The PDK used here is ASAP7 with modified .lib files: the timing, capacitance and power values were changed, while the .lef, .gds and wire RC files are unchanged. All results below are for the modified .lib, and differ from what the original PDK gives.

**config.mk**
```make
export PLATFORM = asap7
export DESIGN_NAME = speed_clk_gen
export DESIGN_NICKNAME = d
export VERILOG_FILES = /design/src/rtl/speed_clk_pkg.sv /design/src/rtl/speed_clk_chan.sv /design/src/rtl/speed_clk_gen.sv
export SDC_FILE = /design/constraint.sdc
export NUM_CORES = 1
export LEC_CHECK = 0
export BC_NLDM_LIB_FILES = /design/modified/asap7sc7p5t_AO_RVT_FF_nldm_211120.lib /design/modified/asap7sc7p5t_INVBUF_RVT_FF_nldm_220122.lib /design/modified/asap7sc7p5t_OA_RVT_FF_nldm_211120.lib /design/modified/asap7sc7p5t_SIMPLE_RVT_FF_nldm_211120.lib /design/modified/asap7sc7p5t_SEQ_RVT_FF_nldm_220123.lib
export CORE_MARGIN = 1
export CORE_UTILIZATION = 63
export CORNER = BC
export CTS_CLUSTER_DIAMETER = 5
export DETAILED_ROUTE_END_ITERATION = 12
export DONT_BUFFER_PORTS = 1
export GPL_TIMING_DRIVEN = 0
export PLACE_DENSITY_LB_ADDON = 0.12
export SYNTH_ARGS = -nofsm -noshare
export SYNTH_HDL_FRONTEND = slang
export SYNTH_SLANG_ARGS = --single-unit
```
**constraint.sdc**
```tcl
# times in ps, capacitances in fF
create_clock -name clk -period 390 [get_ports clk]
set_clock_uncertainty 15 [all_clocks]
set_input_delay 78 -clock clk [delete_from_list [all_inputs] [get_ports clk]]
set_output_delay 78 -clock clk [all_outputs]
set_load 0.5 [all_outputs]
```
**src/rtl/speed_clk_pkg.sv**
```systemverilog
// Shared band constants and the speed-code to half-period decode used by every channel.
package speed_clk_pkg;

  localparam int unsigned DEF_HALF_SLOW  = 80;
  localparam int unsigned DEF_HALF_MID   = 40;
  localparam int unsigned DEF_HALF_FAST  = 10;
  localparam int unsigned DEF_MID_START  = 6;
  localparam int unsigned DEF_FAST_START = 11;

  // Width-agnostic decode; callers cast the result down to their counter width.
  function automatic int unsigned dec_half(
    input int unsigned code,
    input int unsigned half_slow,
    input int unsigned half_mid,
    input int unsigned half_fast,
    input int unsigned mid_start,
    input int unsigned fast_start
  );
    if (code == 0)               return 0;
    else if (code < mid_start)   return half_slow;
    else if (code < fast_start)  return half_mid;
    else                         return half_fast;
  endfunction

endpackage

```
**src/rtl/speed_clk_chan.sv**
```systemverilog
// One divider channel: half-period counter, active half register, div_clk and tick.
module speed_clk_chan
  import speed_clk_pkg::*;
#(
  parameter int unsigned SPEED_W    = 4,
  parameter int unsigned CNT_W      = 20,
  parameter int unsigned HALF_SLOW  = DEF_HALF_SLOW,
  parameter int unsigned HALF_MID   = DEF_HALF_MID,
  parameter int unsigned HALF_FAST  = DEF_HALF_FAST,
  parameter int unsigned MID_START  = DEF_MID_START,
  parameter int unsigned FAST_START = DEF_FAST_START
) (
  input  logic               i_clk,
  input  logic               i_rst_n,
  input  logic               i_sync,
  input  logic [SPEED_W-1:0] i_speed,
  output logic               o_div_clk,
  output logic               o_tick,
  output logic               o_running
);

  logic [CNT_W-1:0] r_cnt;
  logic [CNT_W-1:0] r_half;
  logic             r_div;
  logic             r_tick;
  logic [CNT_W-1:0] w_dec;
  logic             w_bound;

  assign w_dec   = CNT_W'(dec_half(32'(i_speed), HALF_SLOW, HALF_MID, HALF_FAST,
                                   MID_START, FAST_START));
  assign w_bound = (r_cnt == r_half - CNT_W'(1));

  always_ff @(posedge i_clk) begin
    if (!i_rst_n) begin
      r_cnt  <= '0;
      r_half <= '0;
      r_div  <= 1'b0;
      r_tick <= 1'b0;
    end else if (i_sync || (r_half == '0)) begin
      r_cnt  <= '0;
      r_div  <= 1'b0;
      r_tick <= 1'b0;
      r_half <= w_dec;
    end else begin
      r_tick <= 1'b0;
      if (w_bound) begin
        r_cnt <= '0;
        r_div <= ~r_div;
        if (!r_div) begin
          // A stop request on the rising edge is deferred so the high half completes.
          r_tick <= 1'b1;
          if (w_dec != '0) r_half <= w_dec;
        end else begin
          r_half <= w_dec;
        end
      end else begin
        r_cnt <= r_cnt + CNT_W'(1);
      end
    end
  end

  assign o_div_clk = r_div;
  assign o_tick    = r_tick;
  assign o_running = (r_half != '0);

endmodule

```
**src/rtl/speed_clk_gen.sv**
```systemverilog
// Multi-channel speed-selectable clock divider: slices the speed bus and fans out sync.
module speed_clk_gen
  import speed_clk_pkg::*;
#(
  parameter int unsigned N_CH       = 2,
  parameter int unsigned SPEED_W    = 4,
  parameter int unsigned CNT_W      = 20,
  parameter int unsigned HALF_SLOW  = DEF_HALF_SLOW,
  parameter int unsigned HALF_MID   = DEF_HALF_MID,
  parameter int unsigned HALF_FAST  = DEF_HALF_FAST,
  parameter int unsigned MID_START  = DEF_MID_START,
  parameter int unsigned FAST_START = DEF_FAST_START
) (
  input  logic                    clk,
  input  logic                    rst_n,
  input  logic                    sync,
  input  logic [N_CH*SPEED_W-1:0] speed,
  output logic [N_CH-1:0]         div_clk,
  output logic [N_CH-1:0]         tick,
  output logic [N_CH-1:0]         running
);

  localparam longint unsigned CNT_LIM  = 64'd1 << CNT_W;
  localparam longint unsigned CODE_MAX = (64'd1 << SPEED_W) - 64'd1;

  if (HALF_SLOW < 1 || 64'(HALF_SLOW) >= CNT_LIM ||
      HALF_MID  < 1 || 64'(HALF_MID)  >= CNT_LIM ||
      HALF_FAST < 1 || 64'(HALF_FAST) >= CNT_LIM) begin : g_bad_half
    $error("speed_clk_gen: half-period parameter out of range");
  end

  if (MID_START <= 1 || FAST_START <= MID_START ||
      64'(FAST_START) > CODE_MAX) begin : g_bad_band
    $error("speed_clk_gen: speed band starts out of range");
  end

  for (genvar g = 0; g < N_CH; g++) begin : g_ch
    speed_clk_chan #(
      .SPEED_W   (SPEED_W),
      .CNT_W     (CNT_W),
      .HALF_SLOW (HALF_SLOW),
      .HALF_MID  (HALF_MID),
      .HALF_FAST (HALF_FAST),
      .MID_START (MID_START),
      .FAST_START(FAST_START)
    ) u_chan (
      .i_clk    (clk),
      .i_rst_n  (rst_n),
      .i_sync   (sync),
      .i_speed  (speed[g*SPEED_W +: SPEED_W]),
      .o_div_clk(div_clk[g]),
      .o_tick   (tick[g]),
      .o_running(running[g])
    );
  end

endmodule

```
**asap7_excerpts/config.mk**
```make
# Some lines of asap7/config.mk
# The design's config.mk overrides what is set with ?=.
export DONT_USE_CELLS          = *x1p*_ASAP7* *xp*_ASAP7*
export DONT_USE_CELLS          += SDF* ICG*
export IO_PLACER_H             ?= M4
export IO_PLACER_V             ?= M5
export MIN_ROUTING_LAYER       ?= M2
export MIN_CLK_ROUTING_LAYER   ?= M4
export MAX_ROUTING_LAYER       ?= M7
```
**asap7_excerpts/tech.lef**
```lef
# Some lines of asap7/lef/asap7_tech_1x_201209.lef
LAYER M2
  TYPE ROUTING ;
  DIRECTION HORIZONTAL ;
  WIDTH 0.018 ;
  PITCH 0.045 0.036 ;
END M2
LAYER M3
  TYPE ROUTING ;
  DIRECTION VERTICAL ;
  PITCH 0.036 ;
  WIDTH 0.018 ;
END M3
LAYER M4
  TYPE ROUTING ;
  DIRECTION HORIZONTAL ;
  PITCH 0.048 ;
  WIDTH 0.024 ;
END M4
LAYER M5
  TYPE ROUTING ;
  DIRECTION VERTICAL ;
  PITCH 0.048 ;
  WIDTH 0.024 ;
END M5
LAYER M6
  TYPE ROUTING ;
  DIRECTION HORIZONTAL ;
  PITCH 0.064 ;
  WIDTH 0.032 ;
END M6
LAYER M7
  TYPE ROUTING ;
  DIRECTION VERTICAL ;
  PITCH 0.064 ;
  WIDTH 0.032 ;
  TYPE ROUTING ;
  DIRECTION VERTICAL ;
END M7
# Some lines of asap7/lef/asap7sc7p5t_28_R_1x_220121a.lef
SITE asap7sc7p5t
  CLASS CORE ;
  SIZE 0.054 BY 0.270 ;
END asap7sc7p5t
```
**asap7_excerpts/setRC.tcl**
```tcl
# Some lines of asap7/setRC.tcl
# kohm/um and fF/um, for estimates until the routed wires are extracted.
set_layer_rc -layer M2 -resistance 4.62311E-02 -capacitance 1.84542E-01
set_layer_rc -layer M3 -resistance 3.63251E-02 -capacitance 1.53955E-01
set_layer_rc -layer M4 -resistance 2.03083E-02 -capacitance 1.89434E-01
set_layer_rc -layer M5 -resistance 1.93005E-02 -capacitance 1.71593E-01
set_layer_rc -layer M6 -resistance 1.18619E-02 -capacitance 1.76146E-01
set_layer_rc -layer M7 -resistance 1.25311E-02 -capacitance 1.47030E-01
set_wire_rc -signal -resistance 3.23151E-02 -capacitance 1.73323E-01
set_wire_rc -clock -resistance 5.13971E-02 -capacitance 1.44549E-01
```
**asap7_excerpts/modified/cells.lib**
```liberty
/* modified .lib (not the original values) */
/* Excerpt of the modified library that the flow read. It holds, for a selection of cell families,
   the type with the most instances after synthesis (run 1). Some cells of the worst setup path
   after layout (run 1) are included. Some of that path's arcs have their delay table, with only the
   index points near the path's slews and loads. The other tables are samples, cut to their first
   index points. All files have the units and conditions of the first. Everything else is left out.
   */
/* /design/modified/asap7sc7p5t_AO_RVT_FF_nldm_211120.lib (modified) */
library (asap7sc7p5t_AO_RVT_FF_nldm_211120) {
  delay_model : table_lookup;
  capacitive_load_unit (1,ff);
  leakage_power_unit : "1pW";
  time_unit : "1ps";
  voltage_unit : "1V";
  input_threshold_pct_fall : 50;
  input_threshold_pct_rise : 50;
  nom_voltage : 0.77;
  output_threshold_pct_fall : 50;
  output_threshold_pct_rise : 50;
  slew_lower_threshold_pct_fall : 10;
  slew_lower_threshold_pct_rise : 10;
  slew_upper_threshold_pct_fall : 90;
  slew_upper_threshold_pct_rise : 90;
  lu_table_template (delay_template_7x7_x1) {
    variable_1 : input_net_transition;
    variable_2 : total_output_net_capacitance;
  }
  cell (AO21x1_ASAP7_75t_R) {
    area : 0.08748;
    leakage_power () {
      value : 161.57;
    }
    pin (Y) {
      direction : output;
      function : "(A1 * A2) + (B)";
      timing () {
        related_pin : "A1";
        timing_sense : positive_unate;
        timing_type : combinational;
        cell_rise (delay_template_7x7_x1) {
          index_1 ("5, 10, 20");
          index_2 ("0.72, 1.44, 2.88");
          values ( \
            "11.075, 13.118, 16.7775", \
            "11.8635, 13.91, 17.5646", \
            "13.1692, 15.253, 18.9465" \
          );
        }
      }
    }
    pin (A1) {
      direction : input;
      capacitance : 0.688209;
    }
    pin (A2) {
      direction : input;
      capacitance : 0.703932;
    }
    pin (B) {
      direction : input;
      capacitance : 0.704254;
    }
  }
}
/* /design/modified/asap7sc7p5t_INVBUF_RVT_FF_nldm_220122.lib (modified) */
library (asap7sc7p5t_INVBUF_RVT_FF_nldm_211120) {
  lu_table_template (delay_template_7x7_x1) {
    variable_1 : input_net_transition;
    variable_2 : total_output_net_capacitance;
  }
  cell (BUFx2_ASAP7_75t_R) {
    area : 0.0729;
    leakage_power () {
      value : 121.77;
    }
    pin (Y) {
      direction : output;
      function : "A";
      timing () {
        related_pin : "A";
        timing_sense : positive_unate;
        timing_type : combinational;
        cell_rise (delay_template_7x7_x1) {
          index_1 ("5, 10, 20");
          index_2 ("1.44, 2.88, 5.76");
          values ( \
            "16.8112, 19.841, 25.2134", \
            "18.8313, 21.8533, 27.229", \
            "22.4111, 25.4143, 30.7764" \
          );
        }
      }
    }
    pin (A) {
      direction : input;
      capacitance : 0.69245;
    }
  }
  cell (INVx1_ASAP7_75t_R) {
    area : 0.04374;
    leakage_power () {
      value : 62.9493;
    }
    pin (Y) {
      direction : output;
      function : "!A";
      timing () {
        related_pin : "A";
        timing_sense : negative_unate;
        timing_type : combinational;
        cell_rise (delay_template_7x7_x1) {
          index_1 ("5, 10, 20");
          index_2 ("0.72, 1.44, 2.88");
          values ( \
            "5.40546, 7.46082, 11.4855", \
            "6.94372, 9.21103, 13.2176", \
            "9.12066, 12.1323, 16.878" \
          );
        }
      }
    }
    pin (A) {
      direction : input;
      capacitance : 0.656367;
    }
  }
}
/* /design/modified/asap7sc7p5t_OA_RVT_FF_nldm_211120.lib (modified) */
library (asap7sc7p5t_OA_RVT_FF_nldm_211120) {
  lu_table_template (delay_template_7x7_x1) {
    variable_1 : input_net_transition;
    variable_2 : total_output_net_capacitance;
  }
  cell (OA211x2_ASAP7_75t_R) {
    area : 0.11664;
    leakage_power () {
      value : 124.153;
    }
    pin (Y) {
      direction : output;
      function : "(A1 * B * C) + (A2 * B * C)";
      timing () {
        related_pin : "A1";
        timing_sense : positive_unate;
        timing_type : combinational;
        cell_rise (delay_template_7x7_x1) {
          index_1 ("5, 10, 20");
          index_2 ("1.44, 2.88");
          values ( \
            "20.9077, 24.023", \
            "22.441, 25.4529", \
            "25.3931, 28.4781" \
          );
        }
      }
    }
    pin (A1) {
      direction : input;
      capacitance : 0.622341;
    }
    pin (A2) {
      direction : input;
      capacitance : 0.655982;
    }
    pin (B) {
      direction : input;
      capacitance : 0.50257;
    }
    pin (C) {
      direction : input;
      capacitance : 0.51435;
    }
  }
}
/* /design/modified/asap7sc7p5t_SIMPLE_RVT_FF_nldm_211120.lib (modified) */
library (asap7sc7p5t_SIMPLE_RVT_FF_nldm_250407) {
  lu_table_template (delay_template_7x7) {
    variable_1 : input_net_transition;
    variable_2 : total_output_net_capacitance;
  }
  power_lut_template (power_template_7x7) {
    variable_1 : input_transition_time;
    variable_2 : total_output_net_capacitance;
  }
  cell (AND2x2_ASAP7_75t_R) {
    area : 0.08748;
    pin (Y) {
      direction : output;
      function : "(A * B)";
      timing () {
        related_pin : "B";
        timing_sense : positive_unate;
        timing_type : combinational;
        cell_rise (delay_template_7x7) {
          index_1 ("5, 10");
          index_2 ("1.44, 2.88");
          values ( \
            "18.0452, 21.1594", \
            "19.8492, 22.9498" \
          );
        }
      }
    }
    pin (A) {
      direction : input;
      capacitance : 0.576838;
    }
    pin (B) {
      direction : input;
      capacitance : 0.588551;
    }
  }
  cell (AND3x1_ASAP7_75t_R) {
    area : 0.08748;
    cell_leakage_power : 130.899;
    leakage_power () {
      value : 130.899;
    }
    pin (Y) {
      direction : output;
      function : "(A * B * C)";
      internal_power () {
        related_pin : "C";
        rise_power (power_template_7x7) {
          index_1 ("5, 10, 20");
          index_2 ("0.72, 1.44");
          values ( \
            "0.586642, 0.602574", \
            "0.569344, 0.585104", \
            "0.553295, 0.563604" \
          );
        }
      }
    }
    pin (A) {
      direction : input;
      capacitance : 0.666388;
    }
    pin (B) {
      direction : input;
      capacitance : 0.624696;
    }
    pin (C) {
      direction : input;
      capacitance : 0.658325;
    }
  }
  cell (NAND2x1_ASAP7_75t_R) {
    area : 0.08748;
    cell_leakage_power : 94.1994;
    leakage_power () {
      value : 94.1994;
    }
    pin (Y) {
      direction : output;
      function : "(!A) + (!B)";
      timing () {
        related_pin : "A";
        timing_sense : negative_unate;
        timing_type : combinational;
        cell_rise (delay_template_7x7) {
          index_1 ("5, 10");
          index_2 ("0.72, 1.44");
          values ( \
            "9.53858, 12.0014", \
            "11.5546, 14.0321" \
          );
        }
      }
      internal_power () {
        related_pin : "B";
        rise_power (power_template_7x7) {
          index_1 ("5, 10");
          index_2 ("0.72, 1.44");
          values ( \
            "0.344459, 0.376605", \
            "0.314167, 0.342057" \
          );
        }
      }
    }
    pin (A) {
      direction : input;
      capacitance : 1.34872;
    }
    pin (B) {
      direction : input;
      capacitance : 1.35069;
    }
  }
  cell (NOR2x1_ASAP7_75t_R) {
    area : 0.08748;
    cell_leakage_power : 82.1125;
    leakage_power () {
      value : 82.1125;
    }
    pin (Y) {
      direction : output;
      function : "(!A * !B)";
      timing () {
        related_pin : "A";
        timing_sense : negative_unate;
        timing_type : combinational;
        cell_rise (delay_template_7x7) {
          index_1 ("5, 10, 20");
          index_2 ("0.72, 1.44, 2.88");
          values ( \
            "4.87375, 6.23068, 8.88466", \
            "5.74918, 7.14942, 9.81667", \
            "6.87701, 8.54648, 11.5102" \
          );
        }
      }
    }
    pin (A) {
      direction : input;
      capacitance : 0.969602;
    }
    pin (B) {
      direction : input;
      capacitance : 0.982729;
    }
  }
  cell (OR2x2_ASAP7_75t_R) {
    area : 0.08748;
    pin (Y) {
      direction : output;
      function : "(A) + (B)";
      timing () {
        related_pin : "B";
        timing_sense : positive_unate;
        timing_type : combinational;
        cell_fall (delay_template_7x7) {
          index_1 ("10, 20, 40");
          index_2 ("2.88, 5.76");
          values ( \
            "19.3606, 23.2962", \
            "22.2555, 26.2001", \
            "26.7673, 30.7843" \
          );
        }
      }
    }
    pin (A) {
      direction : input;
      capacitance : 0.72339;
    }
    pin (B) {
      direction : input;
      capacitance : 0.720773;
    }
  }
  cell (OR3x1_ASAP7_75t_R) {
    area : 0.08748;
    cell_leakage_power : 85.1838;
    leakage_power () {
      value : 85.1838;
    }
    pin (Y) {
      direction : output;
      function : "(A) + (B) + (C)";
      timing () {
        related_pin : "C";
        timing_sense : positive_unate;
        timing_type : combinational;
        cell_fall (delay_template_7x7) {
          index_1 ("5, 10, 20, 40");
          index_2 ("2.88, 5.76");
          values ( \
            "25.5115, 32.5974", \
            "26.3585, 33.4496", \
            "27.9837, 35.0809", \
            "30.6318, 37.8293" \
          );
        }
      }
    }
    pin (A) {
      direction : input;
      capacitance : 0.823656;
    }
    pin (B) {
      direction : input;
      capacitance : 0.772616;
    }
    pin (C) {
      direction : input;
      capacitance : 0.814298;
    }
  }
  cell (OR4x1_ASAP7_75t_R) {
    area : 0.10206;
    pin (Y) {
      direction : output;
      function : "(A) + (B) + (C) + (D)";
      timing () {
        related_pin : "A";
        timing_sense : positive_unate;
        timing_type : combinational;
        cell_fall (delay_template_7x7) {
          index_1 ("20, 40, 80");
          index_2 ("1.44, 2.88, 5.76");
          values ( \
            "27.1859, 31.692, 39.3007", \
            "31.9651, 36.5523, 44.2469", \
            "38.9739, 43.5468, 51.3493" \
          );
        }
      }
      timing () {
        related_pin : "D";
        timing_sense : positive_unate;
        timing_type : combinational;
        cell_fall (delay_template_7x7) {
          index_1 ("20, 40");
          index_2 ("1.44, 2.88, 5.76");
          values ( \
            "29.4356, 33.9493, 41.5415", \
            "31.7759, 36.3547, 44.0117" \
          );
        }
      }
    }
    pin (A) {
      direction : input;
      capacitance : 0.827732;
    }
    pin (B) {
      direction : input;
      capacitance : 0.773193;
    }
    pin (C) {
      direction : input;
      capacitance : 0.771541;
    }
    pin (D) {
      direction : input;
      capacitance : 0.794358;
    }
  }
  cell (XNOR2x2_ASAP7_75t_R) {
    area : 0.16038;
    cell_leakage_power : 294.837;
    leakage_power () {
      value : 294.837;
    }
    pin (Y) {
      direction : output;
      function : "(A * B) + (!A * !B)";
    }
    pin (A) {
      direction : input;
      capacitance : 1.32033;
    }
    pin (B) {
      direction : input;
      capacitance : 1.23749;
    }
  }
  cell (XOR2x2_ASAP7_75t_R) {
    area : 0.16038;
    pin (Y) {
      direction : output;
      function : "(A * !B) + (!A * B)";
      timing () {
        related_pin : "B";
        timing_sense : non_unate;
        timing_type : combinational;
        cell_rise (delay_template_7x7) {
          index_1 ("10, 20, 40");
          index_2 ("1.44, 2.88");
          values ( \
            "28.1852, 31.0998", \
            "31.4711, 34.383", \
            "36.387, 39.286" \
          );
        }
      }
    }
    pin (A) {
      direction : input;
      capacitance : 1.21491;
    }
    pin (B) {
      direction : input;
      capacitance : 1.31972;
    }
  }
}
/* /design/modified/asap7sc7p5t_SEQ_RVT_FF_nldm_220123.lib (modified) */
library (asap7sc7p5t_SEQ_RVT_FF_nldm_220123) {
  lu_table_template (delay_template_7x7) {
    variable_1 : input_net_transition;
    variable_2 : total_output_net_capacitance;
  }
  power_lut_template (passive_power_template_7x1) {
    variable_1 : input_transition_time;
  }
  cell (DFFHQNx1_ASAP7_75t_R) {
    area : 0.2916;
    leakage_power () {
      value : 238.103;
    }
    pin (QN) {
      direction : output;
      function : "IQN";
      timing () {
        related_pin : "CLK";
        timing_sense : non_unate;
        timing_type : rising_edge;
        cell_fall (delay_template_7x7) {
          index_1 ("40, 80");
          index_2 ("2.88, 5.76, 11.52");
          values ( \
            "52.7083, 62.1017, 77.7715", \
            "58.1892, 67.591, 83.2436" \
          );
        }
      }
    }
    pin (CLK) {
      direction : input;
      capacitance : 0.469809;
      internal_power () {
        when : "(!D * !QN)";
        fall_power (passive_power_template_7x1) {
          index_1 ("5, 10, 20");
          values ( \
            "0.854027, 0.847134, 0.840998" \
          );
        }
      }
    }
    pin (D) {
      direction : input;
      capacitance : 0.559215;
    }
    ff (IQN,IQNN) {
      clocked_on : "CLK";
      next_state : "!D";
    }
  }
}
```
Results with the modified .lib:
Cells and area after synthesis (run 1), for the excerpt's cell types.
Cells by type: DFFHQNx1 (number 52, total area 15.163 um^2); AND3x1 (number 34, total area 2.974 um^2); INVx1 (number 30, total area 1.312 um^2); NAND2x1 (number 26, total area 2.274 um^2); OR3x1 (number 21, total area 1.837 um^2); XNOR2x2 (number 12, total area 1.925 um^2); AND2x2 (number 12, total area 1.050 um^2); OR4x1 (number 11, total area 1.123 um^2); AO21x1 (number 11, total area 0.962 um^2); OR2x2 (number 10, total area 0.875 um^2); BUFx2 (number 10, total area 0.729 um^2); OA211x2 (number 9, total area 1.050 um^2); NOR2x1 (number 9, total area 0.787 um^2); XOR2x2 (number 8, total area 1.283 um^2); types not in the excerpt (14) (number 52, total area 5.949 um^2); all cells (number 307, total area 39.293 um^2).

Worst setup path after layout (run 1), arc by arc. With extracted wires. A load is pins plus wire; the timer also models wire resistance, so a delay can differ from the table's value at that load.

Path type: register to register. Clock arrival at the launching flip-flop: 55.8 ps.

Arcs: DFFHQNx1 (timing arc CLK->QN, edge in and out rise->fall, wire delay to the input 0.0 ps, slew at the input 40.2 ps, fanout 6, output load 6.81 fF, cell delay 64.6 ps, output arrival 120.4 ps); OR4x1 (timing arc A->Y, edge in and out fall->fall, wire delay to the input 0.8 ps, slew at the input 47.6 ps, fanout 5, output load 5.41 fF, cell delay 44.2 ps, output arrival 165.4 ps); OR4x1 (timing arc D->Y, edge in and out fall->fall, wire delay to the input 0.8 ps, slew at the input 33.7 ps, fanout 5, output load 4.69 fF, cell delay 40.2 ps, output arrival 206.4 ps); OR2x2 (timing arc B->Y, edge in and out fall->fall, wire delay to the input 0.3 ps, slew at the input 30.3 ps, fanout 3, output load 3.11 fF, cell delay 24.8 ps, output arrival 231.4 ps); OR3x1 (timing arc C->Y, edge in and out fall->fall, wire delay to the input 0.3 ps, slew at the input 12.6 ps, fanout 5, output load 5.39 fF, cell delay 32.4 ps, output arrival 264.2 ps); OR4x1 (timing arc D->Y, edge in and out fall->fall, wire delay to the input 1.0 ps, slew at the input 31.7 ps, fanout 2, output load 2.03 fF, cell delay 32.6 ps, output arrival 297.8 ps); XOR2x2 (timing arc B->Y, edge in and out fall->rise, wire delay to the input 0.1 ps, slew at the input 16.9 ps, fanout 1, output load 0.61 fF, cell delay 28.8 ps, output arrival 326.7 ps); AND2x2 (timing arc B->Y, edge in and out rise->rise, wire delay to the input 0.0 ps, slew at the input 7.4 ps, fanout 1, output load 0.83 fF, cell delay 17.6 ps, output arrival 344.3 ps).

Arrival: 344.4 ps. Required time: 421.5 ps. Slack: 77.1 ps.

Results with the modified .lib:
==> results.ini, run 1 <==
[logic_synthesis]
yosysWarnings = 1
synth_top_area_cell = DFFHQNx1
ys_ff_latch = 52
synth.area.top_cells = DFFHQNx1 (39%), AND3x1 (7.6%), NAND2x1 (5.8%), XNOR2x2 (4.9%), OR3x1 (4.7%)
syn-num-nets = 318
synth_area_um2 = 39.3
avgSynthCellArea_um2 = 0.128
synth.distinct_cells = 28
synth_cells = 307
synth-seq-area-share_pct = 38.6
post-synth-top-area-fraction_pct = 38.6

[final_layout]
most-common-layout-cells = DFFHQNx1 (52), AND3x1 (34), INVx1 (31)
final_core_util_pct = 70.2
nets = 325
layout_commonest_cell = DFFHQNx1
ff_latch_area_um2 = 15.2
multi_input_area_um2 = 21.9
n_fill_cell = 325
area_delta_synth_final_pct = 5.71
diodes = 0
final_layout_size_suffix_gt1_share_pct = 27.9

[power_and_ir_drop]
switchingPower_mw = 0.0967
seq_power_share_pct = 59.0
p_int_mw = 0.324
ir_drop_uv = 2270
p_clk_share_pct = 23.6
pwr-share-comb_pct = 17.4
powerDensity_nw_per_um2 = 10100
power_leakage_nw = 42.2
switching_share_pct = 23.0

[sta]
slew_headroom_pct = 83.0
maxSlewViolCount = 0
fin_crit_ps = 313
tns_ps = 0
worst_pin_slew_ps = 54.4
clock.fmax_mhz = 3200
rsz0062_at_grt = false
period_share_pct = 80.2
hold_violations = 0
final-setup-viol-count = 0

[setup_path]
r2r_start = g_ch[0].u_chan.r_cnt[0]$_SDFF_PP0_
end_kind = register
crit_path_start_kind = register
path_max_fanout = 6
crit_path_frequent_cell = OR4x1
cp_slowest_cell = DFFHQNx1
cp_slowest_stage_delay_ps = 65
required_ps = 422
arrival_ps = 344
setup.worst_path.start = g_ch[0].u_chan.r_cnt[0]$_SDFF_PP0_
cp_cell_sequence = OR4x1 > OR4x1 > OR2x2 > OR3x1 > OR4x1 > XOR2x2 > AND2x2
path_class = reg2reg

[min_path]
min_path_type = in2reg
min_from = speed[7]

[placed_design]
hpwl_um = 444
place_congestion = 0.553
port_buffers = 0

[detailed_routing]
drt-m2-wl_um = 229
drtPass1Iterations = 3
detail-route-antenna-nets = 0
vias = 2587
wl_per_cell_um = 1.56
wl_m4_um = 41
wirelength_um = 578
wl_m3_um = 288
avgViaCountPerCell = 6.97
drc = 0
dr.first_iter.drc_count = 62

[clock_network]
numCtsBuffers = 5
clk_latency_ps = 58
hold_buffers = 0
cts_resized = 0
cts_setup_buffers = 0
tritoncts = done
htreeDepth = 2
cts_buffer_depth = 2
clockRootBuffer = BUFx2
clock-sinks = 52
clk_pin_slew_worst_paths_ps = 42

[grt]
grt_max_degree = 16
grt_pass1_vias = 2395
grt_pass1_wl_um = 975
gr-total-overflow = 0
grtUsageTotal_pct = 7.35

[die]
core.rowCount = 28
die_w_um = 9.90
ioPinCount = 17
start_util_pct = 66.4
dieArea_um2 = 98.0
fp.dieH_um = 9.90
core_area_um2 = 59.2

[job]
cap_violations = 0

[run_status]
status = finished, final reports clean

[worst max-delay path: cells and delay by family, from the launching register on]
kind	cells	cell delay [ps]
xor+xnor	1	29
flops	1	65
simple gates	6	192
[kinds of logic (layout without fill, tap and decap cells)]
kind of cell	after synthesis	after routing	share of synthesized area, %
AO/OA/AOI/OAI	44	44	12.4
buffers and inverters	41	49	5.57
AND/OR/NAND/NOR	150	150	35.3
XOR/XNOR	20	20	8.16
flip-flops	52	52	38.6
[synth_stat cells, drive strengths merged]
library cell  count
AOI21             4
BUF              11
OA211             9
AO22              1
NAND2            26
OA21              7
OR2              10
OR5               3
AND4             11
OR3              22
AND2             14
XNOR2            12
AND3             43
INV              30
OAI21             8
DFFHQN           52
AO221             1
NOR2              9
AOI211            2
AO21             11
NAND3             1
AO32              1
XOR2              8
OR4              11
[power groups by stage]
stage | combinational, mW | clock [mW] | sequential (mW)
2_1_floorplan | 0.0689 | 0 | 0.256
3_3_place_gp | 0.0727 | 0 | 0.257
3_5_place_dp | 0.0732 | 0 | 0.257
5_1_grt | 0.0757 | 0.104 | 0.249
4_1_cts | 0.0733 | 0.0996 | 0.248
6_report | 0.0731 | 0.0992 | 0.248
[layer usage]
| metal | vias to the layer above | global-route usage (%) | part of all wire (%) |
|---|---|---|---|
| M2 | 1385 | 15.8 | 40 |
| M3 | 112 | 15.6 | 50 |
| M6 | 0 | 0 | 0 |
| M7 | - | 0 | 0 |
| M5 | 0 | 2.07 | 3.3 |
| M4 | 18 | 2.19 | 7.1 |
| M1 | 1072 | - | - |
[cell type report]
| type | count | share of cell area (%) |
|---|---|---|
| flip-flops and latches | 52 | 36.5 |
| multi-input cells | 214 | 52.8 |
| well taps | 56 | 3.93 |
| clock inverters | 2 | 0.316 |
| plain buffers | 11 | 2.11 |
| inverters | 30 | 3.16 |
| clock buffers | 6 | 1.16 |
[stage by stage]
stage               hold slack [ps]  setup slack (ps)  cells  cell area (um2)  power, mW
global placement               25.4              82.8    363             40.9      0.330
floorplan                      24.6              94.3    307             39.3      0.325
finish                         12.4              77.1    371             41.5      0.421
global route                   9.46              71.5    371             41.5      0.428
detailed placement             26.0              82.0    363             40.9      0.330
CTS                            11.5              78.7    371             41.5      0.421
[path summary, 6_finish.rpt]
path / to / slack [ps] / cells past startpoint
min reg2reg: g_ch[1].u_chan.o_tick$_SDFF_PP0_ / 28 / 1
max reg2reg: g_ch[0].u_chan.r_cnt[19]$_SDFF_PP0_ / 77 / 7
max: g_ch[0].u_chan.r_cnt[19]$_SDFF_PP0_ / 77 / 7
min: g_ch[1].u_chan.r_half[1]$_SDFFE_PN0P_ / 12 / 2
[state kept, by name, summed over array words and instances (netlist names)]
signal / cells
g_ch.u_chan.o_tick: 2
g_ch.u_chan.o_div_clk: 2
g_ch.u_chan.r_cnt: 40
g_ch.u_chan.r_half: 8
Note: power is estimated with default switching activity, not from simulation.
==> run 2, diff against run 1 <==
CORE_UTILIZATION = 57   (was 63)
clock period = 280 ps   (was 390 ps; I/O delays follow)
Results with the modified .lib:
==> run 2 against run 1 <==
  * Maximum frequency up 12%
  * Sequential cell count unchanged
  * Final area up 9.3%
  * Highest routed layer unchanged
==> results.ini, run 2 (synthesized netlist as in run 1, its figures left out) <==
[min_path]
min_path_type = in2reg

[clock_network]
clk_pin_slew_worst_paths_ps = 43
clk_latency_ps = 59
clock-sinks = 52
numCtsBuffers = 5
cts_buffer_depth = 2
htreeDepth = 2
tritoncts = done
clockRootBuffer = BUFx2

[sta]
fin_crit_ps = 280
final-setup-viol-count = 0
worst_pin_slew_ps = 54.0
clock.fmax_mhz = 3570
maxSlewViolCount = 0
slew_headroom_pct = 83.1
hold_violations = 0
period_share_pct = 100
rsz0062_at_grt = true

[die]
start_util_pct = 58.7
dieArea_um2 = 106
fp.dieH_um = 10.3
ioPinCount = 17
core.rowCount = 30
core_area_um2 = 66.9
die_w_um = 10.3

[placed_design]
place_congestion = 0.556
hpwl_um = 457
placed_area_um2 = 41.1
port_buffers = 0

[final_layout]
multi_input_area_um2 = 22.2
ff_latch_area_um2 = 15.4
diodes = 0
area_delta_synth_final_pct = 15.5
nets = 361
final_layout_size_suffix_gt1_share_pct = 42.2
n_fill_cell = 356
final_cell_area_um2 = 45.4
layout_commonest_cell = DFFHQNx1
biggestRegsByFlops = g_ch.u_chan.r_cnt x40, g_ch.u_chan.r_half x8
most-common-layout-cells = DFFHQNx1 (39), AND3x1 (33), INVx1 (30), BUFx3 (30), NAND2x1 (26)
largest-register = g_ch.u_chan.r_cnt
final_core_util_pct = 67.8
largest_reg_flops = 40

[detailed_routing]
wl_per_cell_um = 1.60
detail-route-antenna-nets = 0
avgViaCountPerCell = 6.80
drtPass1Iterations = 2
wirelength_um = 657
vias = 2793
drt-m2-wl_um = 261
dr.first_iter.drc_count = 72
wl_m3_um = 341
drc = 0
wl_m4_um = 31

[power_and_ir_drop]
fin_total_pwr_mw = 0.617
powerDensity_nw_per_um2 = 13600
ir_drop_uv = 3320
power_leakage_nw = 50.3

[grt]
gr-total-overflow = 0
grtUsageTotal_pct = 7.65
grt_pass1_vias = 2612
grt_pass1_wl_mm = 1.10
grt_max_degree = 17

[setup_path]
crit_path_start_kind = register
path_class = reg2reg
end_kind = register
arrival_ps = 325
path_max_fanout = 6
required_ps = 325
r2r_slack_ps = 0.06

[job]
cap_violations = 0

[run_status]
status = finished, final reports clean

-- run 2: changes by cell type in the layout (fill, tap and decap cells not counted), moves of 2 or more --
cell / change
BUFx3: +30
DFFHQNx1: -13
DFFHQNx2: +13
BUFx2: +4
OR3x1: -3
OR3x2: +3
OR4x1: -3
OR4x2: +3
AND4x1: -2
AND4x2: +2
BUFx6f: +2
-- run 2: where the power goes --
part	switching [mW]	internal [mW]	total [mW]
clock network	0.0903	0.0559	0.146
logic	0.0466	0.0801	0.127
registers	0.00731	0.337	0.344
-- run 2: layer usage --
| layer | global-route usage (%) | vias up | part of all wire [%] |
|---|---|---|---|
| M2 | 16.4 | 1523 | 40 |
| M7 | 0 | - | 0 |
| M5 | 2.57 | 0 | 3.3 |
| M1 | - | 1144 | - |
| M3 | 16.3 | 102 | 52 |
| M6 | 0 | 0 | 0 |
| M4 | 1.68 | 24 | 4.7 |
-- run 2: cell type report --
type / instances / share of cell area [%]
Buffer: 10 / 1.93
Tap cell: 60 / 3.85
Multi-Input combinational cell: 214 / 49.0
Sequential cell: 52 / 33.8
Clock inverter: 2 / 0.385
Clock buffer: 6 / 1.06
Timing Repair Buffer: 37 / 7.07
Inverter: 30 / 2.89
-- run 2: final timing paths --
check	from	endpoint	depth (start not counted)
worst min-delay path	speed[6]	g_ch[1].u_chan.r_half[1]$_SDFFE_PN0P_	3
worst max-delay path	g_ch[1].u_chan.r_half[3]$_SDFFE_PN0P_	g_ch[1].u_chan.r_cnt[10]$_SDFF_PP0_	8
worst min register to register	g_ch[1].u_chan.o_div_clk$_SDFFE_PP0P_	g_ch[1].u_chan.o_tick$_SDFF_PP0_	1
worst max register to register	g_ch[1].u_chan.r_half[3]$_SDFFE_PN0P_	g_ch[1].u_chan.r_cnt[10]$_SDFF_PP0_	8
-- run 2: critical path, cell delays in order (launching register included) --
cell	delay, ps
DFFHQNx2	59
AND3x4	31
XNOR2x2	27
AO22x1	17
OR5x1	32
OR3x2	32
AND2x4	26
BUFx3	24
AND3x2	17
-- run 2: timing repair --
action | CTS | global route
pin swaps | 6 | 5
endpoints found under the setup margin | 31 | 23
hold buffers | 5 | 1
hold endpoints to repair | 4 | 1
cloned | 1 | 0
setup buffers | 26 | 4
resized for setup | 21 | 1
-- run 2: stage by stage --
step | hold WS [ps] | setup TNS, ps | std cells | setup slack, ps
floorplan | 24.6 | -8.47 | 307 | -6.54
global placement | 25.7 | -344 | 367 | -18.5
detailed placement | 28.0 | -360 | 367 | -19.3
CTS | 1.87 | 0 | 406 | 0.286
global route | 0.715 | -32.1 | 411 | -4.66
finish | 3.37 | 0 | 411 | 0.0628
==> run 3, diff against run 2 <==
RECOVER_POWER = 50   (was default)
Results with the modified .lib:
==> run 3 against run 2 <==
  * Count of clock-buffer cells in the layout is the same
  * Sequential share of layout area is essentially flat
  * Largest power group unchanged
  * Register-to-register slack is essentially flat
  * Core utilization is essentially flat
  * Power is essentially flat
  * Largest cell class unchanged
  * Sequential cell count is the same
  * Clock power is essentially flat
  * Critical path depth is the same
==> results.ini, run 3 (synthesized netlist as in run 1, its figures left out) <==
[final_layout]
final_layout_size_suffix_gt1_share_pct = 41.9
layout_commonest_cell = DFFHQNx1
nets = 361
n_fill_cell = 357
area_delta_synth_final_pct = 15.5
largest-register = g_ch.u_chan.r_cnt
diodes = 0
most-common-layout-cells = DFFHQNx1 (40), AND3x1 (33), INVx1 (30), BUFx3 (30), NAND2x1 (26)
biggestRegsByFlops = g_ch.u_chan.r_cnt x40, g_ch.u_chan.r_half x8
stdcell_count = 411
largest_reg_flops = 40

[run_status]
status = finished, final reports clean

[die]
start_util_pct = 58.7
core_area_um2 = 66.9
ioPinCount = 17
core.rowCount = 30
fp.dieH_um = 10.3
dieArea_um2 = 106
die_w_um = 10.3

[sta]
slew_headroom_pct = 83.1
holdWs_ps = 3.37
hold_violations = 0
final-setup-viol-count = 0
clock.fmax_mhz = 3570
worst_pin_slew_ps = 54.0
rsz0062_at_grt = true
fin_crit_ps = 280
maxSlewViolCount = 0
period_share_pct = 100

[setup_path]
end_kind = register
rr_worst_depth = 8
path_class = reg2reg
required_ps = 325
r2r_slack_ps = 0.06
cp_slowest_stage_delay_ps = 59
cp.buffers_inverters = 1
r2r_start = g_ch[1].u_chan.r_half[3]$_SDFFE_PN0P_
cp_slowest_cell = DFFHQNx2
cp_cell_sequence = AND3x4 > XNOR2x2 > AO22x1 > OR5x1 > OR3x2 > AND2x4 > BUFx3 > AND3x2
cp.depth = 8
timing.rr.end = g_ch[1].u_chan.r_cnt[10]$_SDFF_PP0_
cp-endpoint = g_ch[1].u_chan.r_cnt[10]$_SDFF_PP0_
path_max_fanout = 6
setup.worst_path.start = g_ch[1].u_chan.r_half[3]$_SDFFE_PN0P_
arrival_ps = 325
crit_family = simple AND/OR/NAND/NOR gates
crit_path_start_kind = register

[clock_network]
htreeDepth = 2
clk_latency_ps = 59
clockRootBuffer = BUFx2
cts_buffer_depth = 2
tritoncts = done
clock-sinks = 52
numCtsBuffers = 5
clk_pin_slew_worst_paths_ps = 43

[placed_design]
place_congestion = 0.556
dp.cells = 367
port_buffers = 0
hpwl_um = 457

[detailed_routing]
vias = 2793
wl_m4_um = 31
drt-m2-wl_um = 261
detail-route-antenna-nets = 0
drtPass1Iterations = 2
top_layer = M5
wirelength_um = 657
drc = 0
wl_per_cell_um = 1.60
dr.first_iter.drc_count = 72
avgViaCountPerCell = 6.80
wl_m3_um = 341

[power_and_ir_drop]
fin_total_pwr_mw = 0.617
powerDensity_nw_per_um2 = 13600
power_leakage_nw = 50.3
ir_drop_uv = 3320

[job]
cap_violations = 0

[grt]
grtUsageTotal_pct = 7.65
grt_max_degree = 17
grt_pass1_wl_mm = 1.10
grt_pass1_vias = 2612
gr-total-overflow = 0

[min_path]
min_path_type = in2reg

[run 3: cell type report]
type,instances,area [um2],share of cell area (%)
flip-flops and latches,52,15.3,33.8
well taps,60,1.75,3.86
clock buffers,6,0.481,1.06
clock inverters,2,0.175,0.386
inverters,30,1.31,2.89
multi-input cells,214,22.2,49.0
repair buffers,37,3.21,7.07
plain buffers,10,0.875,1.93
[run 3: worst min path at each step]
stage	cells after the start	startpoint	to	slack [ps]
6_report	3	speed[6]	g_ch[1].u_chan.r_half[1]$_SDFFE_PN0P_	3
5_1_grt	3	speed[6]	g_ch[1].u_chan.r_half[1]$_SDFFE_PN0P_	0.7
4_1_cts	2	rst_n	g_ch[0].u_chan.r_cnt[0]$_SDFF_PP0_	2
3_5_place_dp	1	g_ch[1].u_chan.o_div_clk$_SDFFE_PP0P_	g_ch[1].u_chan.o_tick$_SDFF_PP0_	28
3_3_place_gp	1	g_ch[1].u_chan.o_div_clk$_SDFFE_PP0P_	g_ch[1].u_chan.o_tick$_SDFF_PP0_	26
2_1_floorplan	1	g_ch[1].u_chan.o_div_clk$_SDFFE_PP0P_	g_ch[1].u_chan.o_tick$_SDFF_PP0_	25
[run 3: per-stage QoR]
| step | setup TNS [ps] | area [um2] | util (%) | worst slack [ps] |
|---|---|---|---|---|
| 2_1_floorplan | -8.47 | 39.4 | - | -6.54 |
| 3_3_place_gp | -344 | 41.1 | 61.4 | -18.5 |
| 3_5_place_dp | -360 | 41.1 | 61.4 | -19.3 |
| 4_1_cts | 0 | 45.0 | 67.2 | 0.286 |
| 5_1_grt | -54.7 | 45.4 | 67.8 | -4.66 |
| 6_report | 0 | 45.4 | 67.8 | 0.0628 |
[run 3: tightest hold or removal path: stages]
cell	delay (ps)
AO21x1	10
AND3x1	14
AO21x1	12
[run 3: report_power, final]
part	switching [mW]	internal (mW)	total [mW]
Sequential	0.00731	0.337	0.344
Combinational	0.0466	0.0801	0.127
Clock	0.0903	0.0559	0.146
[run 3: metal layers]
metal	GRT usage, %	up-vias
M4	1.68	24
M3	16.3	102
M1	-	1144
M2	16.4	1523
M6	0	0
M5	2.57	0
M7	0	-
[run 3: what timing repair did]
| item | 4_1_cts | 5_1_grt |
|---|---|---|
| gates cloned | 1 | 0 |
| setup buffers | 26 | 4 |
| hold buffers | 5 | 1 |
| hold endpoints to repair | 4 | 1 |
| pin swaps | 6 | 5 |
| endpoints found under the setup margin | 31 | 23 |
| gates resized for setup | 21 | 1 |
